--- config.mk ---
export PLATFORM = ihp-sg13g2
export DESIGN_NAME = rf_wb_arbiter_flat
export DESIGN_NICKNAME = d
export VERILOG_FILES = /design/src/rtl/rf_wb_if.sv /design/src/rtl/rf_wb_arbiter.sv /design/src/flat_wrapper.sv
export SDC_FILE = /design/constraint.sdc
export NUM_CORES = 1
export LEC_CHECK = 0
export ABC_AREA = 1
export CAP_MARGIN = 10
export CELL_PAD_IN_SITES_DETAIL_PLACEMENT = 1
export CELL_PAD_IN_SITES_GLOBAL_PLACEMENT = 1
export CORE_ASPECT_RATIO = 1.5
export CORE_UTILIZATION = 48
export DETAILED_ROUTE_END_ITERATION = 10
export DONT_BUFFER_PORTS = 1
export GPL_TIMING_DRIVEN = 0
export HOLD_SLACK_MARGIN = 0.12
export PLACE_DENSITY = 0.87
export RECOVER_POWER = 25
export SYNTH_ARGS = -nofsm -noshare
export SYNTH_HDL_FRONTEND = slang
export SYNTH_SLANG_ARGS = --single-unit
--- constraint.sdc ---
create_clock -name clk -period 1.6 [get_ports clk]
set_clock_uncertainty 0.15 [all_clocks]
set_input_delay 0.08 -clock clk [delete_from_list [all_inputs] [get_ports clk]]
set_output_delay 0.08 -clock clk [all_outputs]
set_load 0.02 [all_outputs]
--- src/rtl/rf_wb_if.sv ---
// Writeback, reservation and hazard-check signals between the pipeline and the
// register-file write-port arbiter.
interface rf_wb_if #(
    parameter int ANCHO = 32,
    parameter int N     = 5
);
    logic             alu_valid;
    logic [N-1:0]     alu_rd;
    logic [ANCHO-1:0] alu_data;
    logic             alu_ready;
    logic             mem_valid;
    logic [N-1:0]     mem_rd;
    logic [ANCHO-1:0] mem_data;
    logic             mem_ready;
    logic             iss_valid;
    logic [N-1:0]     iss_rd;
    logic             iss_ready;
    logic [N-1:0]     chk_rs1;
    logic [N-1:0]     chk_rs2;
    logic             busy1;
    logic             busy2;
    logic             rf_we;
    logic [N-1:0]     rf_addr_rd;
    logic [ANCHO-1:0] rf_data_in;

    modport master (
        output alu_valid, alu_rd, alu_data, input alu_ready,
        output mem_valid, mem_rd, mem_data, input mem_ready,
        output iss_valid, iss_rd, input iss_ready,
        output chk_rs1, chk_rs2, input busy1, busy2,
        input rf_we, rf_addr_rd, rf_data_in
    );

    modport slave (
        input alu_valid, alu_rd, alu_data, output alu_ready,
        input mem_valid, mem_rd, mem_data, output mem_ready,
        input iss_valid, iss_rd, output iss_ready,
        input chk_rs1, chk_rs2, output busy1, busy2,
        output rf_we, rf_addr_rd, rf_data_in
    );
endinterface

--- src/rtl/rf_wb_arbiter.sv ---
// Round-robin arbiter for the single register-file write port (ALU vs MEM) with a
// busy scoreboard of reserved destination registers for RAW/WAW stalls.
module rf_wb_arbiter #(
    parameter int ANCHO = 32,
    parameter int N     = 5
) (
    input  logic     clk,
    input  logic     rst,
    rf_wb_if.slave   bus
);
    localparam int NREG = 2 ** N;

    typedef enum logic {
        GRANT_ALU = 1'b0,
        GRANT_MEM = 1'b1
    } grant_t;

    grant_t           last_grant_r;
    logic [NREG-1:0]  busy_r;
    logic [NREG-1:0]  busy_next_s;
    logic             rf_we_r;
    logic [N-1:0]     rf_addr_rd_r;
    logic [ANCHO-1:0] rf_data_in_r;

    logic             alu_grant_s;
    logic             mem_grant_s;
    logic             iss_ready_s;
    logic             iss_take_s;
    logic             wr_take_s;
    logic [N-1:0]     wr_rd_s;
    logic [ANCHO-1:0] wr_data_s;

    // Grant selection: a lone requester wins, a tie goes to whoever was not served last.
    always_comb begin
        alu_grant_s = 1'b0;
        mem_grant_s = 1'b0;
        if (rst) begin
            alu_grant_s = 1'b0;
            mem_grant_s = 1'b0;
        end else if (bus.alu_valid && bus.mem_valid) begin
            alu_grant_s = (last_grant_r == GRANT_MEM);
            mem_grant_s = (last_grant_r == GRANT_ALU);
        end else begin
            alu_grant_s = bus.alu_valid;
            mem_grant_s = bus.mem_valid;
        end
    end

    // Payload of the granted requester; a transfer to r0 is accepted but never written.
    always_comb begin
        wr_rd_s   = '0;
        wr_data_s = '0;
        if (alu_grant_s) begin
            wr_rd_s   = bus.alu_rd;
            wr_data_s = bus.alu_data;
        end else if (mem_grant_s) begin
            wr_rd_s   = bus.mem_rd;
            wr_data_s = bus.mem_data;
        end else begin
            wr_rd_s   = '0;
            wr_data_s = '0;
        end
    end

    assign wr_take_s   = (alu_grant_s || mem_grant_s) && (wr_rd_s != '0);
    assign iss_ready_s = !rst && !busy_r[bus.iss_rd];
    assign iss_take_s  = bus.iss_valid && iss_ready_s && (bus.iss_rd != '0);

    // Scoreboard update: clear follows the RF write, set follows an accepted reservation.
    always_comb begin
        busy_next_s = busy_r;
        if (rf_we_r) begin
            busy_next_s[rf_addr_rd_r] = 1'b0;
        end else begin
            busy_next_s = busy_r;
        end
        if (iss_take_s) begin
            busy_next_s[bus.iss_rd] = 1'b1;
        end else begin
            busy_next_s[0] = 1'b0;
        end
        busy_next_s[0] = 1'b0;
    end

    // Registered write port, round-robin pointer and scoreboard state.
    always_ff @(posedge clk) begin
        if (rst) begin
            busy_r       <= '0;
            rf_we_r      <= 1'b0;
            rf_addr_rd_r <= '0;
            rf_data_in_r <= '0;
            last_grant_r <= GRANT_MEM;
        end else begin
            busy_r  <= busy_next_s;
            rf_we_r <= wr_take_s;
            if (wr_take_s) begin
                rf_addr_rd_r <= wr_rd_s;
                rf_data_in_r <= wr_data_s;
            end
            if (alu_grant_s) begin
                last_grant_r <= GRANT_ALU;
            end else if (mem_grant_s) begin
                last_grant_r <= GRANT_MEM;
            end
        end
    end

    assign bus.alu_ready  = alu_grant_s;
    assign bus.mem_ready  = mem_grant_s;
    assign bus.iss_ready  = iss_ready_s;
    assign bus.busy1      = busy_r[bus.chk_rs1];
    assign bus.busy2      = busy_r[bus.chk_rs2];
    assign bus.rf_we      = rf_we_r;
    assign bus.rf_addr_rd = rf_addr_rd_r;
    assign bus.rf_data_in = rf_data_in_r;
endmodule

--- src/flat_wrapper.sv ---
// flat-port wrapper written by rule: the top's interface ports become plain ports
module rf_wb_arbiter_flat 
#(
    parameter int ANCHO = 32,
    parameter int N     = 5
)
  (clk, rst, bus_alu_valid, bus_alu_rd, bus_alu_data, bus_alu_ready, bus_mem_valid, bus_mem_rd, bus_mem_data, bus_mem_ready, bus_iss_valid, bus_iss_rd, bus_iss_ready, bus_chk_rs1, bus_chk_rs2, bus_busy1, bus_busy2, bus_rf_we, bus_rf_addr_rd, bus_rf_data_in);
  rf_wb_if #(.ANCHO(ANCHO), .N(N)) bus_i ();
  input  logic clk;
  input  logic rst;
  input wire logic [$bits(bus_i.alu_valid)-1:0] bus_alu_valid;
  input wire logic [$bits(bus_i.alu_rd)-1:0] bus_alu_rd;
  input wire logic [$bits(bus_i.alu_data)-1:0] bus_alu_data;
  output wire logic [$bits(bus_i.alu_ready)-1:0] bus_alu_ready;
  input wire logic [$bits(bus_i.mem_valid)-1:0] bus_mem_valid;
  input wire logic [$bits(bus_i.mem_rd)-1:0] bus_mem_rd;
  input wire logic [$bits(bus_i.mem_data)-1:0] bus_mem_data;
  output wire logic [$bits(bus_i.mem_ready)-1:0] bus_mem_ready;
  input wire logic [$bits(bus_i.iss_valid)-1:0] bus_iss_valid;
  input wire logic [$bits(bus_i.iss_rd)-1:0] bus_iss_rd;
  output wire logic [$bits(bus_i.iss_ready)-1:0] bus_iss_ready;
  input wire logic [$bits(bus_i.chk_rs1)-1:0] bus_chk_rs1;
  input wire logic [$bits(bus_i.chk_rs2)-1:0] bus_chk_rs2;
  output wire logic [$bits(bus_i.busy1)-1:0] bus_busy1;
  output wire logic [$bits(bus_i.busy2)-1:0] bus_busy2;
  output wire logic [$bits(bus_i.rf_we)-1:0] bus_rf_we;
  output wire logic [$bits(bus_i.rf_addr_rd)-1:0] bus_rf_addr_rd;
  output wire logic [$bits(bus_i.rf_data_in)-1:0] bus_rf_data_in;
  assign bus_i.alu_valid = bus_alu_valid;
  assign bus_i.alu_rd = bus_alu_rd;
  assign bus_i.alu_data = bus_alu_data;
  assign bus_alu_ready = bus_i.alu_ready;
  assign bus_i.mem_valid = bus_mem_valid;
  assign bus_i.mem_rd = bus_mem_rd;
  assign bus_i.mem_data = bus_mem_data;
  assign bus_mem_ready = bus_i.mem_ready;
  assign bus_i.iss_valid = bus_iss_valid;
  assign bus_i.iss_rd = bus_iss_rd;
  assign bus_iss_ready = bus_i.iss_ready;
  assign bus_i.chk_rs1 = bus_chk_rs1;
  assign bus_i.chk_rs2 = bus_chk_rs2;
  assign bus_busy1 = bus_i.busy1;
  assign bus_busy2 = bus_i.busy2;
  assign bus_rf_we = bus_i.rf_we;
  assign bus_rf_addr_rd = bus_i.rf_addr_rd;
  assign bus_rf_data_in = bus_i.rf_data_in;
  rf_wb_arbiter #(.ANCHO(ANCHO), .N(N)) u_core (.clk(clk), .rst(rst), .bus(bus_i));
endmodule
==> parameters.txt, run 1 <==
Parameter                              Value

Final layout
  Final design utilization    0.769
  Filler cell count in the final layout    1035
  Area overhead of the layout relative to synthesis    58.3%
  Final instance area    0.0130 mm2
  Diodes inserted    0
  Final-stage net count    948
  Fraction of final layout cells sized beyond drive strength 1    0.237

Hold path
  Worst hold path endpoint    bus_busy2
  Classification of the worst-slack hold path    in -> out
  Hold path start    bus_chk_rs2[3]
  Worst hold stages    2

Routing
  Detailed Route WL    46.2 mm
  DRC violation count after routing    0
  Metal3 wire len    17.6 mm
  Top Metal Used    Metal5
  Iteration count of the initial detailed-routing pass    7
  Number of routed nets with antenna violations    0
  Wl on Metal2    20.1 mm
  Via density per instance    8.08
  Metal4 wire length    8.37 mm
  Detailed router's first-iteration violation count    1033
  Via count    6965
  Average wire length per cell after detail routing    53.6 um

Die
  Boundary Pins    137
  Cell row count    42
  DIE HEIGHT    195 um
  Area of the core    0.0169 mm2
  Count of inserted tapcells    0
  Initial Util    0.486
  Die outline width    142 um
  Die area    0.0277 mm2

Timing
  Count of final hold-check violations    0
  Actual slew at the worst max-slew pin    0.353 ns
  Worst path setup slack after routing    -0.227 ns
  Headroom to the max-slew limit    0.859
  Setup repair after global routing missed its margin    yes
  Final total negative setup slack    -7.05 ns
  Fin. max-slew vios    0
  Fin crit share    1.14
  Count of endpoints failing setup in the final report    69
  Achievable clock frequency    0.547 GHz
  Final Critical Period    1.83 ns
  Max-fanout violation count    1

Global routing
  Antenna violations before repair    0
  Maximum number of pins on one net before global-route repair    17
  Wire length of the first global-routing pass    50.9 mm
  Total GRT Usage    0.172
  Global route overflow    0
  Number of global-route vias before repair    6019

Clock network
  Clock Latency Late Sink    0.31 ns
  Clock H-tree levels    4
  Clk root buf    sg13g2_buf_8
  Count of clock tree sinks    70
  Clock input transition at the sequential cells of the worst setup and hold paths    0.03 ns
  TritonCTS clock tree    done
  Inserted Clock Buffers    17
  Worst-case clock buffer depth    2

Setup path
  Critical Setup Path Class    reg -> reg
  Critical Path AT    1.83 ns
  Crit Reg-Reg Startpoint    u_core.busy_r[31]
  Critical path launch point    u_core.busy_r[31]
  Required time of the critical path    1.60 ns
  Category of the worst setup path capture point    flop
  Number of cell instances on the worst register-to-register path    12
  Setup slack of the most critical reg-to-reg path    -0.23 ns
  Worst Setup Start Kind    flop
  Top fanout value on the critical path    8
  Worst R2R End    u_core.busy_r[25]

Placement
  Count of input and output buffers    0
  Instance area at placement    0.00897 mm2
  Gp weighted congestion    0.653
  DP Wirelength    19.3 mm

Power
  Net switching power    0.00153 W
  Leakage power of the design    262 nW
  Int Pwr    0.00452 W
  Sequential share of power    0.431
  Worst supply voltage drop on vdd    4.35 mV
  Power Density    465 mW/mm2
  Clock Power Share    0.387
  Sw Share    0.252
  Comb pwr share    0.182

Synth
  Count of synthesis-stage warnings from yosys    1
  Post-synthesis sequential area ratio    0.417
  Number of distinct standard cells referenced by the synthesized netlist    28
  Netlist Area Pre-Place    0.00822 mm2
  Post-synthesis register bit count    70
  Number of instances in the synthesized netlist    592
  Mean post-synth cell area    13.9 um2

Flow run
  Max-cap violation count    0

Status
  Failing checks    fanout limit, setup timing
  Outcome    complete, but fails checks
## kinds of logic after synthesis
logic type	share of synthesized area
buf+inv	0.107
compound gates	0.280
other cells	0.000883
flops	0.417
simple gates	0.195
## cell usage in the layout, fill, tap and decap left out, drive strengths merged
master and n:
inv 59, a22oi 38, dfrbpq 70, nor2 67, o21ai 88, buf 130
a21o 2, tiehi 70, and2 3, nand3 63, nand3b 1, nand2 41
dlygate4sd3 98, nor2b 6, nor3 10, dlygate4sd2 6, a21oi 109, nand2b 1
## per-layer routing
layer	GRT usage	up-vias
Metal1	-	2581
Metal2	0.451	3497
Metal3	0.225	841
Metal4	0.0373	46
Metal5	0	-
## worst max-delay path: stages, from the launching register on
cell and delay (ns):
sg13g2_dfrbpq_2 0.22, sg13g2_nand3_1 0.08, sg13g2_nand2_2 0.08, sg13g2_nor2_2 0.10
sg13g2_nor2b_1 0.07, sg13g2_nor2_1 0.07, sg13g2_nand3_1 0.14, sg13g2_nor3_2 0.14
sg13g2_buf_8 0.13, sg13g2_buf_16 0.08, sg13g2_buf_16 0.07, sg13g2_nand3_1 0.15
sg13g2_a21oi_2 0.17
## flip-flops by register name, summed over array words and instances, names as in the netlist
name / cells
u_core.last_grant_r: 1
u_core.busy_r: 31
u_core.bus.rf_data_in: 32
u_core.bus.rf_we: 1
u_core.bus.rf_addr_rd: 5
## cell usage after synthesis
| cell type | n | share of area |
|---|---|---|
| sg13g2_nand3_1 | 63 | 0.070 |
| sg13g2_nor2b_1 | 6 | 0.0066 |
| sg13g2_nor3_2 | 1 | 0.0020 |
| sg13g2_nand2_1 | 34 | 0.030 |
| sg13g2_inv_2 | 7 | 0.0062 |
| sg13g2_buf_1 | 19 | 0.017 |
| sg13g2_nand2_2 | 7 | 0.0093 |
| sg13g2_dlygate4sd2_1 | 1 | 0.0018 |
| sg13g2_inv_1 | 40 | 0.026 |
| sg13g2_nor3_1 | 9 | 0.0099 |
| sg13g2_nor2_2 | 5 | 0.0066 |
| sg13g2_buf_2 | 10 | 0.011 |
| sg13g2_a22oi_1 | 38 | 0.050 |
| sg13g2_nand3b_1 | 1 | 0.0015 |
| sg13g2_buf_8 | 10 | 0.029 |
| sg13g2_buf_16 | 2 | 0.011 |
| sg13g2_dfrbpq_1 | 70 | 0.42 |
| sg13g2_o21ai_1 | 88 | 0.097 |
| sg13g2_a21oi_1 | 95 | 0.10 |
| sg13g2_a21oi_2 | 14 | 0.025 |
| sg13g2_inv_8 | 1 | 0.0022 |
| sg13g2_nor2_1 | 62 | 0.055 |
| sg13g2_nand2b_1 | 1 | 0.0011 |
| sg13g2_a21o_1 | 2 | 0.0031 |
| sg13g2_tiehi | 1 | 0.00088 |
| sg13g2_buf_4 | 1 | 0.0018 |
| sg13g2_inv_4 | 1 | 0.0013 |
| sg13g2_and2_1 | 3 | 0.0033 |
## timing repair
action | CTS | global route
hold buffers | 103 | 2
setup buffers | 8 | 30
pin swaps | 8 | 24
gates resized for setup | 28 | 174
endpoints found under the hold margin | 71 | 2
setup endpoints to repair | 68 | 74
## layout make-up
class / count / area (um2) / share of cell area
inverter: 49 / 334 / 0.0257
clock inverter: 10 / 54.4 / 0.00418
timing repair buffer: 175 / 2820 / 0.217
multi-input combinational: 429 / 4300 / 0.330
clock buffer: 17 / 749 / 0.0576
sequential: 70 / 3440 / 0.264
buffer: 42 / 813 / 0.0625
tie: 70 / 508 / 0.0390
## power groups by stage
stage	logic (W)	clock network, W	registers (W)
after floorplan	0.000326	0	0.00258
after global placement	0.000413	0	0.00260
after detailed placement	0.000461	0	0.00261
after CTS	0.000648	0.00217	0.00259
after global routing	0.00112	0.00240	0.00261
final	0.00110	0.00234	0.00261
## through the flow
stage	instances	total power (W)	setup slack, ns	hold WS, ns
finish	862	0.00605	-0.227	0.141
global route	862	0.00613	-0.274	0.152
CTS	833	0.00540	0.00657	0.126
detailed placement	695	0.00307	-0.708	0.0873
global placement	661	0.00302	0.0483	0.0816
floorplan	661	0.00290	0.294	0.0781
## how the worst max path moves through the flow
stage / to / cells past startpoint
after global routing: u_core.bus.rf_data_in[13] / 13
after CTS: bus_alu_ready / 8
final: u_core.busy_r[25] / 12
after global placement: u_core.busy_r[29] / 13
after detailed placement: u_core.busy_r[30] / 14
after floorplan: u_core.busy_r[28] / 13
No activity file was read; power rests on OpenSTA's default activity.
==> run 2: changes to the inputs <==
--- a/config.mk
+++ b/config.mk
@@ -5,12 +5,11 @@
 export SDC_FILE = /design/constraint.sdc
 export NUM_CORES = 1
 export LEC_CHECK = 0
-export ABC_AREA = 1
 export CAP_MARGIN = 10
 export CELL_PAD_IN_SITES_DETAIL_PLACEMENT = 1
 export CELL_PAD_IN_SITES_GLOBAL_PLACEMENT = 1
 export CORE_ASPECT_RATIO = 1.5
-export CORE_UTILIZATION = 48
+export CORE_UTILIZATION = 50
 export DETAILED_ROUTE_END_ITERATION = 10
 export DONT_BUFFER_PORTS = 1
 export GPL_TIMING_DRIVEN = 0
==> run 2 against run 1 <==
Effect of this change:
- the flow still finishes with violations (fanout limit, setup timing)
- wire length shrank 28%
- worst setup slack gained 0.051 ns
- clock power shrank 4%
- sequential share of layout area grew 4.2 points
- via count shrank 22%
- utilization shrank 4.4 points
- flip-flop and latch count is the same
- power shrank 5.9%
- worst hold slack gained 0.0099 ns
- area after synthesis shrank 3.6%
- sequential power is essentially flat
- cell count shrank 21%
- highest routed layer unchanged
==> parameters.txt, run 2 <==
Parameter                              Value

Status
  Outcome    complete, but fails checks (unchanged)
  Failing checks    fanout limit, setup timing (unchanged)

Final layout
  Max FFs per register    32 (unchanged)
  Final-stage net count    768 (was 948)
  Final instance area    0.0112 mm2 (was 0.0130 mm2)
  Diodes inserted    0 (unchanged)
  Commonest cells after routing, fill and taps aside    sg13g2_dlygate4sd3_1, sg13g2_tiehi, sg13g2_o21ai_1, sg13g2_dfrbpq_1, sg13g2_buf_1 (was sg13g2_dlygate4sd3_1, sg13g2_o21ai_1, sg13g2_tiehi)
  Area overhead of the layout relative to synthesis    41.5% (was 58.3%)
  Leading cell type in the layout, fill and taps excluded    sg13g2_dlygate4sd3_1 (unchanged)
  Fraction of final layout cells sized beyond drive strength 1    0.0909 (was 0.237)
  Filler cell count in the final layout    917 (was 1035)
  Final design utilization    0.725 (was 0.769)

Die
  Boundary Pins    137 (unchanged)
  DIE HEIGHT    189 um (was 195 um)
  Die area    0.0261 mm2 (was 0.0277 mm2)
  Die outline width    138 um (was 142 um)
  Initial Util    0.513 (was 0.486)
  Cell row count    40 (was 42)
  Area of the core    0.0155 mm2 (was 0.0169 mm2)
  Count of inserted tapcells    0 (unchanged)

Setup path
  Critical Path AT    1.74 ns (was 1.83 ns)
  Critical path launch point    u_core.last_grant_r (was u_core.busy_r[31])
  Required time of the critical path    1.56 ns (was 1.60 ns)
  Crit Reg-Reg Startpoint    u_core.last_grant_r (was u_core.busy_r[31])
  Critical Setup Path Class    reg -> reg (unchanged)
  Top fanout value on the critical path    8 (unchanged)
  Category of the worst setup path capture point    flop (unchanged)
  Worst Setup Start Kind    flop (unchanged)

Routing
  Metal4 wire length    4.42 mm (was 8.37 mm)
  Via count    5463 (was 6965)
  Average wire length per cell after detail routing    49.0 um (was 53.6 um)
  Via density per instance    8.01 (was 8.08)
  Detailed Route WL    33.4 mm (was 46.2 mm)
  Wl on Metal2    16.1 mm (was 20.1 mm)
  Metal3 wire len    12.8 mm (was 17.6 mm)
  Iteration count of the initial detailed-routing pass    5 (was 7)
  Detailed router's first-iteration violation count    777 (was 1033)
  Number of routed nets with antenna violations    0 (unchanged)
  DRC violation count after routing    0 (unchanged)

Power
  Clock Power Share    0.395 (was 0.387)
  Net switching power    0.00128 W (was 0.00153 W)
  Sw Share    0.224 (was 0.252)
  Comb pwr share    0.142 (was 0.182)
  Worst supply voltage drop on vdd    4.40 mV (was 4.35 mV)
  Power Density    508 mW/mm2 (was 465 mW/mm2)
  Leakage power of the design    279 nW (was 262 nW)
  Sequential share of power    0.463 (was 0.431)
  Int Pwr    0.00442 W (was 0.00452 W)

Hold path
  Classification of the worst-slack hold path    in -> out (unchanged)
  Hold path start    bus_chk_rs1[0] (was bus_chk_rs2[3])

Global routing
  Total GRT Usage    0.153 (was 0.172)
  Number of global-route vias before repair    5086 (was 6019)
  Global route overflow    0 (unchanged)
  Antenna violations before repair    0 (unchanged)
  Wire length of the first global-routing pass    43.2 mm (was 50.9 mm)
  Maximum number of pins on one net before global-route repair    17 (unchanged)

Clock network
  Count of clock tree sinks    70 (unchanged)
  Clk root buf    sg13g2_buf_8 (unchanged)
  Clock input transition at the sequential cells of the worst setup and hold paths    0.03 ns (about the same)
  Clock H-tree levels    4 (unchanged)
  Clock Latency Late Sink    0.29 ns (was 0.31 ns)
  Inserted Clock Buffers    17 (unchanged)
  TritonCTS clock tree    done (unchanged)
  Worst-case clock buffer depth    2 (unchanged)

Timing
  Max-fanout violation count    1 (unchanged)
  Actual slew at the worst max-slew pin    0.396 ns (was 0.353 ns)
  Count of final hold-check violations    0 (unchanged)
  Headroom to the max-slew limit    0.842 (was 0.859)
  Final Critical Period    1.78 ns (was 1.83 ns)
  Achievable clock frequency    0.563 GHz (was 0.547 GHz)
  Setup repair after global routing missed its margin    yes (unchanged)
  Fin crit share    1.11 (was 1.14)
  Count of endpoints failing setup in the final report    30 (was 69)
  Fin. max-slew vios    0 (unchanged)
  Worst path setup slack after routing    -0.176 ns (was -0.227 ns)

Placement
  Count of input and output buffers    0 (unchanged)
  Gp weighted congestion    0.618 (was 0.653)
  DP Wirelength    16.5 mm (was 19.3 mm)
  Instance area at placement    0.00863 mm2 (was 0.00897 mm2)

Synth
  Most area-hungry cell type in the Yosys netlist    sg13g2_dfrbpq_1 (unchanged)
  Mean post-synth cell area    17.6 um2 (was 13.9 um2)
  Number of instances in the synthesized netlist    451 (was 592)
  Dominant cells by area after synthesis    sg13g2_dfrbpq_1, sg13g2_mux4_1, sg13g2_o21ai_1 (was sg13g2_dfrbpq_1, sg13g2_a21oi_1, sg13g2_o21ai_1)
  Count of synthesis-stage warnings from yosys    1 (unchanged)
  Post-synthesis register bit count    70 (unchanged)
  Leading cell type by number of instances after synthesis    sg13g2_dfrbpq_1 (was sg13g2_a21oi_1)
  Netlist Area Pre-Place    0.00793 mm2 (was 0.00822 mm2)
  Synth top area share    0.433 (was 0.417)
  Top cells by instance count after synthesis    sg13g2_dfrbpq_1, sg13g2_o21ai_1, sg13g2_nor2_1, sg13g2_a22oi_1, sg13g2_nor2b_1 (was sg13g2_a21oi_1, sg13g2_o21ai_1, sg13g2_dfrbpq_1, sg13g2_nand3_1, sg13g2_nor2_1)
  Post-synthesis sequential area ratio    0.433 (was 0.417)
  Predominant post-synthesis flop cell    sg13g2_dfrbpq_1 (unchanged)
  Number of distinct standard cells referenced by the synthesized netlist    30 (was 28)

Flow run
  Max-cap violation count    0 (unchanged)
==> run 2: repair_timing <==
action | 4_1_cts | 5_1_grt
pin swaps | 6 | 27
setup buffers | 3 | 11
gates resized for setup | 11 | 24
hold endpoints to repair | 69 | 4
hold buffers | 93 | 3
endpoints found under the setup margin | 24 | 40
==> run 2: final timing paths <==
path | end | slack, ns | cells past startpoint
setup / recovery | u_core.bus.rf_data_in[22] | -0.18 | 8
hold / removal | bus_busy1 | 0.15 | 1
setup reg to reg | u_core.bus.rf_data_in[22] | -0.18 | 8
hold reg to reg | u_core.bus.rf_data_in[30] | 0.26 | 2
==> run 2: logic make-up (layout without fill, tap and decap cells) <==
kind of cell    after synthesis  in the layout  synth area share
mux                          39             39             0.140
simple gates                139            139             0.153
compound gates              148            148             0.203
other cells                   1             70          0.000916
buf+inv                      54            216            0.0707
flops                        70             70             0.433
==> run 2: power by group through the flow <==
stage	logic (W)	registers [W]	clock network [W]
floorplan	0.000380	0.00261	0
global placement	0.000458	0.00264	0
detailed placement	0.000495	0.00264	0
CTS	0.000666	0.00262	0.00216
global route	0.000842	0.00264	0.00232
finish	0.000812	0.00264	0.00225
==> run 2: area by class of cell <==
class | instances | area, um2 | share of cell area
plain buffers | 50 | 552 | 0.0492
clock buffers | 17 | 749 | 0.0668
flip-flops and latches | 70 | 3430 | 0.306
tie cells | 70 | 508 | 0.0453
inverters | 3 | 16.3 | 0.00146
clock inverters | 10 | 54.4 | 0.00485
multi-input cells | 326 | 3950 | 0.352
repair buffers | 136 | 1950 | 0.174
==> run 2: metal layers <==
layer | global-route usage | vias to the layer above | share of wire
Metal3 | 0.198 | 506 | 0.38
Metal2 | 0.431 | 2786 | 0.48
Metal5 | 0 | - | 0.0010
Metal4 | 0.0150 | 7 | 0.13
Metal1 | - | 2164 | -
==> run 2: critical path, cell delays in order, from the launching register on <==
cell,delay [ns]
sg13g2_dfrbpq_2,0.21
sg13g2_nand2b_2,0.18
sg13g2_a22oi_1,0.16
sg13g2_a21o_2,0.20
sg13g2_nand3_1,0.16
sg13g2_buf_8,0.14
sg13g2_buf_8,0.09
sg13g2_buf_16,0.08
sg13g2_a221oi_1,0.23
==> run 2: through the flow <==
| step | setup TNS [ns] | power, W | cells | setup slack (ns) | hold WS (ns) |
|---|---|---|---|---|---|
| after floorplan | 0 | 0.00299 | 520 | 0.324 | 0.0866 |
| after global placement | 0 | 0.00310 | 520 | 0.177 | 0.0928 |
| after detailed placement | -0.956 | 0.00314 | 548 | -0.254 | 0.0961 |
| after CTS | 0 | 0.00545 | 671 | 0.0126 | 0.120 |
| after global routing | -3.69 | 0.00581 | 682 | -0.216 | 0.155 |
| final | -2.24 | 0.00570 | 682 | -0.176 | 0.151 |
==> run 3: changes to the inputs <==
--- a/config.mk
+++ b/config.mk
@@ -6,15 +6,14 @@
 export NUM_CORES = 1
 export LEC_CHECK = 0
 export CAP_MARGIN = 10
-export CELL_PAD_IN_SITES_DETAIL_PLACEMENT = 1
-export CELL_PAD_IN_SITES_GLOBAL_PLACEMENT = 1
 export CORE_ASPECT_RATIO = 1.5
+export CORE_MARGIN = 20
 export CORE_UTILIZATION = 50
 export DETAILED_ROUTE_END_ITERATION = 10
 export DONT_BUFFER_PORTS = 1
 export GPL_TIMING_DRIVEN = 0
 export HOLD_SLACK_MARGIN = 0.12
-export PLACE_DENSITY = 0.87
+export PLACE_DENSITY = 0.72
 export RECOVER_POWER = 25
 export SYNTH_ARGS = -nofsm -noshare
 export SYNTH_HDL_FRONTEND = slang
==> run 3 against run 2 <==
Effect of this change:
- design area rose by 0.19%
- largest power group unchanged
- utilization rose by 0.14 points
- via count fell by 12%
- worst setup slack improved by 0.12 ns
- the flow still finishes with violations (fanout limit, setup timing)
- fmax rose by 7.0%
- non-clock buffer count fell by 3
- critical path type is now in -> reg
- combinational power fell by 5.8%
- register-to-register slack improved by 0.12 ns
- cell count fell by 0.44%
- clock power fell by 5%
- worst hold slack got worse by 0.026 ns
- wire length fell by 26%
==> parameters.txt, run 3 (same netlist as run 2, synthesis figures left out) <==
Parameter                              Value

Clock network
  Clock Latency Late Sink    0.29 ns (about the same)
  Clk root buf    sg13g2_buf_8 (unchanged)
  Count of clock tree sinks    70 (unchanged)
  Clock input transition at the sequential cells of the worst setup and hold paths    0.03 ns (about the same)
  Inserted Clock Buffers    17 (unchanged)
  Worst-case clock buffer depth    2 (unchanged)
  Clock H-tree levels    4 (unchanged)
  TritonCTS clock tree    done (unchanged)

Die
  Cell row count    40 (unchanged)
  Count of inserted tapcells    0 (unchanged)
  Die outline width    143 um (was 138 um)
  Initial Util    0.513 (unchanged)
  Area of the core    0.0155 mm2 (unchanged)
  DIE HEIGHT    194 um (was 189 um)
  Boundary Pins    137 (unchanged)
  Die area    0.0277 mm2 (was 0.0261 mm2)

Setup path
  Critical Path AT    1.64 ns (was 1.74 ns)
  Worst R2R End    u_core.bus.rf_data_in[18] (was u_core.bus.rf_data_in[22])
  Required time of the critical path    1.58 ns (was 1.56 ns)
  Worst Setup Start Kind    input pin (was flop)
  Crit Reg-Reg Startpoint    u_core.last_grant_r (unchanged)
  Critical Setup Path Class    in -> reg (was reg -> reg)
  Critical path launch point    bus_alu_valid (was u_core.last_grant_r)
  CP endpoint    u_core.bus.rf_data_in[18] (was u_core.bus.rf_data_in[22])
  Setup slack of the most critical reg-to-reg path    -0.06 ns (was -0.18 ns)
  Number of cell instances on the worst register-to-register path    9 (was 8)
  Top fanout value on the critical path    7 (was 8)
  Category of the worst setup path capture point    flop (unchanged)

Power
  Total power of the final layout    0.00553 W (was 0.00570 W)
  Net switching power    0.00110 W (was 0.00128 W)
  Clock Power Share    0.387 (was 0.395)
  Int Pwr    0.00443 W (was 0.00442 W)
  Comb pwr share    0.138 (was 0.142)
  Leakage power of the design    372 nW (was 279 nW)
  Sequential share of power    0.474 (was 0.463)
  Sw Share    0.198 (was 0.224)
  Worst supply voltage drop on vdd    9.84 mV (was 4.40 mV)
  Power Density    492 mW/mm2 (was 508 mW/mm2)

Global routing
  Antenna violations before repair    0 (unchanged)
  Wire length of the first global-routing pass    34.3 mm (was 43.2 mm)
  Maximum number of pins on one net before global-route repair    17 (unchanged)
  Number of global-route vias before repair    4497 (was 5086)
  Total GRT Usage    0.116 (was 0.153)
  Global route overflow    0 (unchanged)

Timing
  Setup repair after global routing missed its margin    yes (unchanged)
  Actual slew at the worst max-slew pin    0.355 ns (was 0.396 ns)
  Headroom to the max-slew limit    0.858 (was 0.842)
  Max-fanout violation count    1 (unchanged)
  Achievable clock frequency    0.602 GHz (was 0.563 GHz)
  Worst path setup slack after routing    -0.0607 ns (was -0.176 ns)
  Final Critical Period    1.66 ns (was 1.78 ns)
  Fin crit share    1.04 (was 1.11)
  Hold Slack    0.125 ns (was 0.151 ns)
  Count of final hold-check violations    0 (unchanged)
  Count of endpoints failing setup in the final report    8 (was 30)
  Fin. max-slew vios    0 (unchanged)

Routing
  Via density per instance    7.09 (was 8.01)
  Average wire length per cell after detail routing    36.2 um (was 49.0 um)
  DRC violation count after routing    0 (unchanged)
  Iteration count of the initial detailed-routing pass    5 (unchanged)
  Number of routed nets with antenna violations    0 (unchanged)
  Detailed Route WL    24.6 mm (was 33.4 mm)
  Detailed router's first-iteration violation count    452 (was 777)
  Via count    4815 (was 5463)

Hold path
  Classification of the worst-slack hold path    in -> reg (was in -> out)
  Worst hold stages    4 (was 1)

Status
  Outcome    complete, but fails checks (unchanged)
  Failing checks    fanout limit, setup timing (unchanged)

Final layout
  Fraction of final layout cells sized beyond drive strength 1    0.0825 (was 0.0909)
  Area overhead of the layout relative to synthesis    41.7% (was 41.5%)
  Max FFs per register    32 (unchanged)
  Commonest cells after routing, fill and taps aside    sg13g2_dlygate4sd3_1, sg13g2_tiehi, sg13g2_dfrbpq_1 (was sg13g2_dlygate4sd3_1, sg13g2_tiehi, sg13g2_o21ai_1, sg13g2_dfrbpq_1, sg13g2_buf_1)
  Filler cell count in the final layout    620 (was 917)
  Total area of multi-input combinational cells    0.00394 mm2 (was 0.00395 mm2)
  Final-stage net count    765 (was 768)
  Diodes inserted    0 (unchanged)
  Register Area    0.00343 mm2 (about the same)
  Leading cell type in the layout, fill and taps excluded    sg13g2_dlygate4sd3_1 (unchanged)

Placement
  Count of input and output buffers    0 (unchanged)
  DP Wirelength    15.8 mm (was 16.5 mm)
  Gp weighted congestion    0.630 (was 0.618)

Flow run
  Max-cap violation count    0 (unchanged)
## run 3: through the flow
stage	instances	utilization	instance area, um2	setup TNS (ns)	worst slack (ns)
detailed placement	546	0.557	8620	0	0.00766
floorplan	520	-	8430	0	0.324
global route	679	0.727	11200	-1.74	-0.134
global placement	520	0.545	8430	0	0.170
finish	679	0.727	11200	-0.269	-0.0607
CTS	666	0.708	10900	0	0.0178
## run 3: how the worst min path moves through the flow
stage,from,to,slack (ns)
finish,bus_iss_valid,u_core.busy_r[31],0.12
CTS,bus_alu_rd[2],u_core.bus.rf_addr_rd[1],0.12
global placement,bus_alu_data[24],u_core.bus.rf_data_in[24],0.09
global route,bus_iss_valid,u_core.busy_r[31],0.15
detailed placement,bus_alu_data[22],u_core.bus.rf_data_in[22],0.09
floorplan,bus_alu_data[0],u_core.bus.rf_data_in[0],0.09
## run 3: repair_timing
action,in CTS,in global routing
endpoints found under the setup margin,1,36
setup buffers,0,11
hold buffers,93,2
pin swaps,0,18
gates resized for setup,1,31
hold endpoints to repair,69,9
## run 3: layout make-up
class / instances / share of cell area
sequential: 70 / 0.305
tie: 70 / 0.0452
inverter: 3 / 0.00145
clock inverter: 10 / 0.00484
timing repair buffer: 132 / 0.172
buffer: 51 / 0.0535
multi-input combinational: 326 / 0.351
clock buffer: 17 / 0.0667
## run 3: metal layers
layer   vias up  track usage  routed length [um]
Metal5        -            0                  21
Metal1     2149            -                   -
Metal2     2302        0.319               12100
Metal3      358        0.153                9540
Metal4        6       0.0144                2930
## run 3: worst max-delay path, stage by stage
cell and delay (ns):
sg13g2_dlygate4sd3_1 0.37, sg13g2_buf_8 0.09, sg13g2_nand2_2 0.11, sg13g2_a22oi_1 0.13, sg13g2_a21o_1 0.16, sg13g2_buf_8 0.09
sg13g2_nand3_1 0.12, sg13g2_buf_8 0.13, sg13g2_buf_16 0.08, sg13g2_buf_1 0.10, sg13g2_a221oi_1 0.19
## run 3: power by group through the flow
stage / Clock (W) / Sequential [W] / Combinational (W)
after floorplan: 0 / 0.00261 / 0.000380
after global placement: 0 / 0.00264 / 0.000452
after detailed placement: 0 / 0.00264 / 0.000489
after CTS: 0.00215 / 0.00262 / 0.000642
after global routing: 0.00225 / 0.00263 / 0.000808
final: 0.00214 / 0.00262 / 0.000765
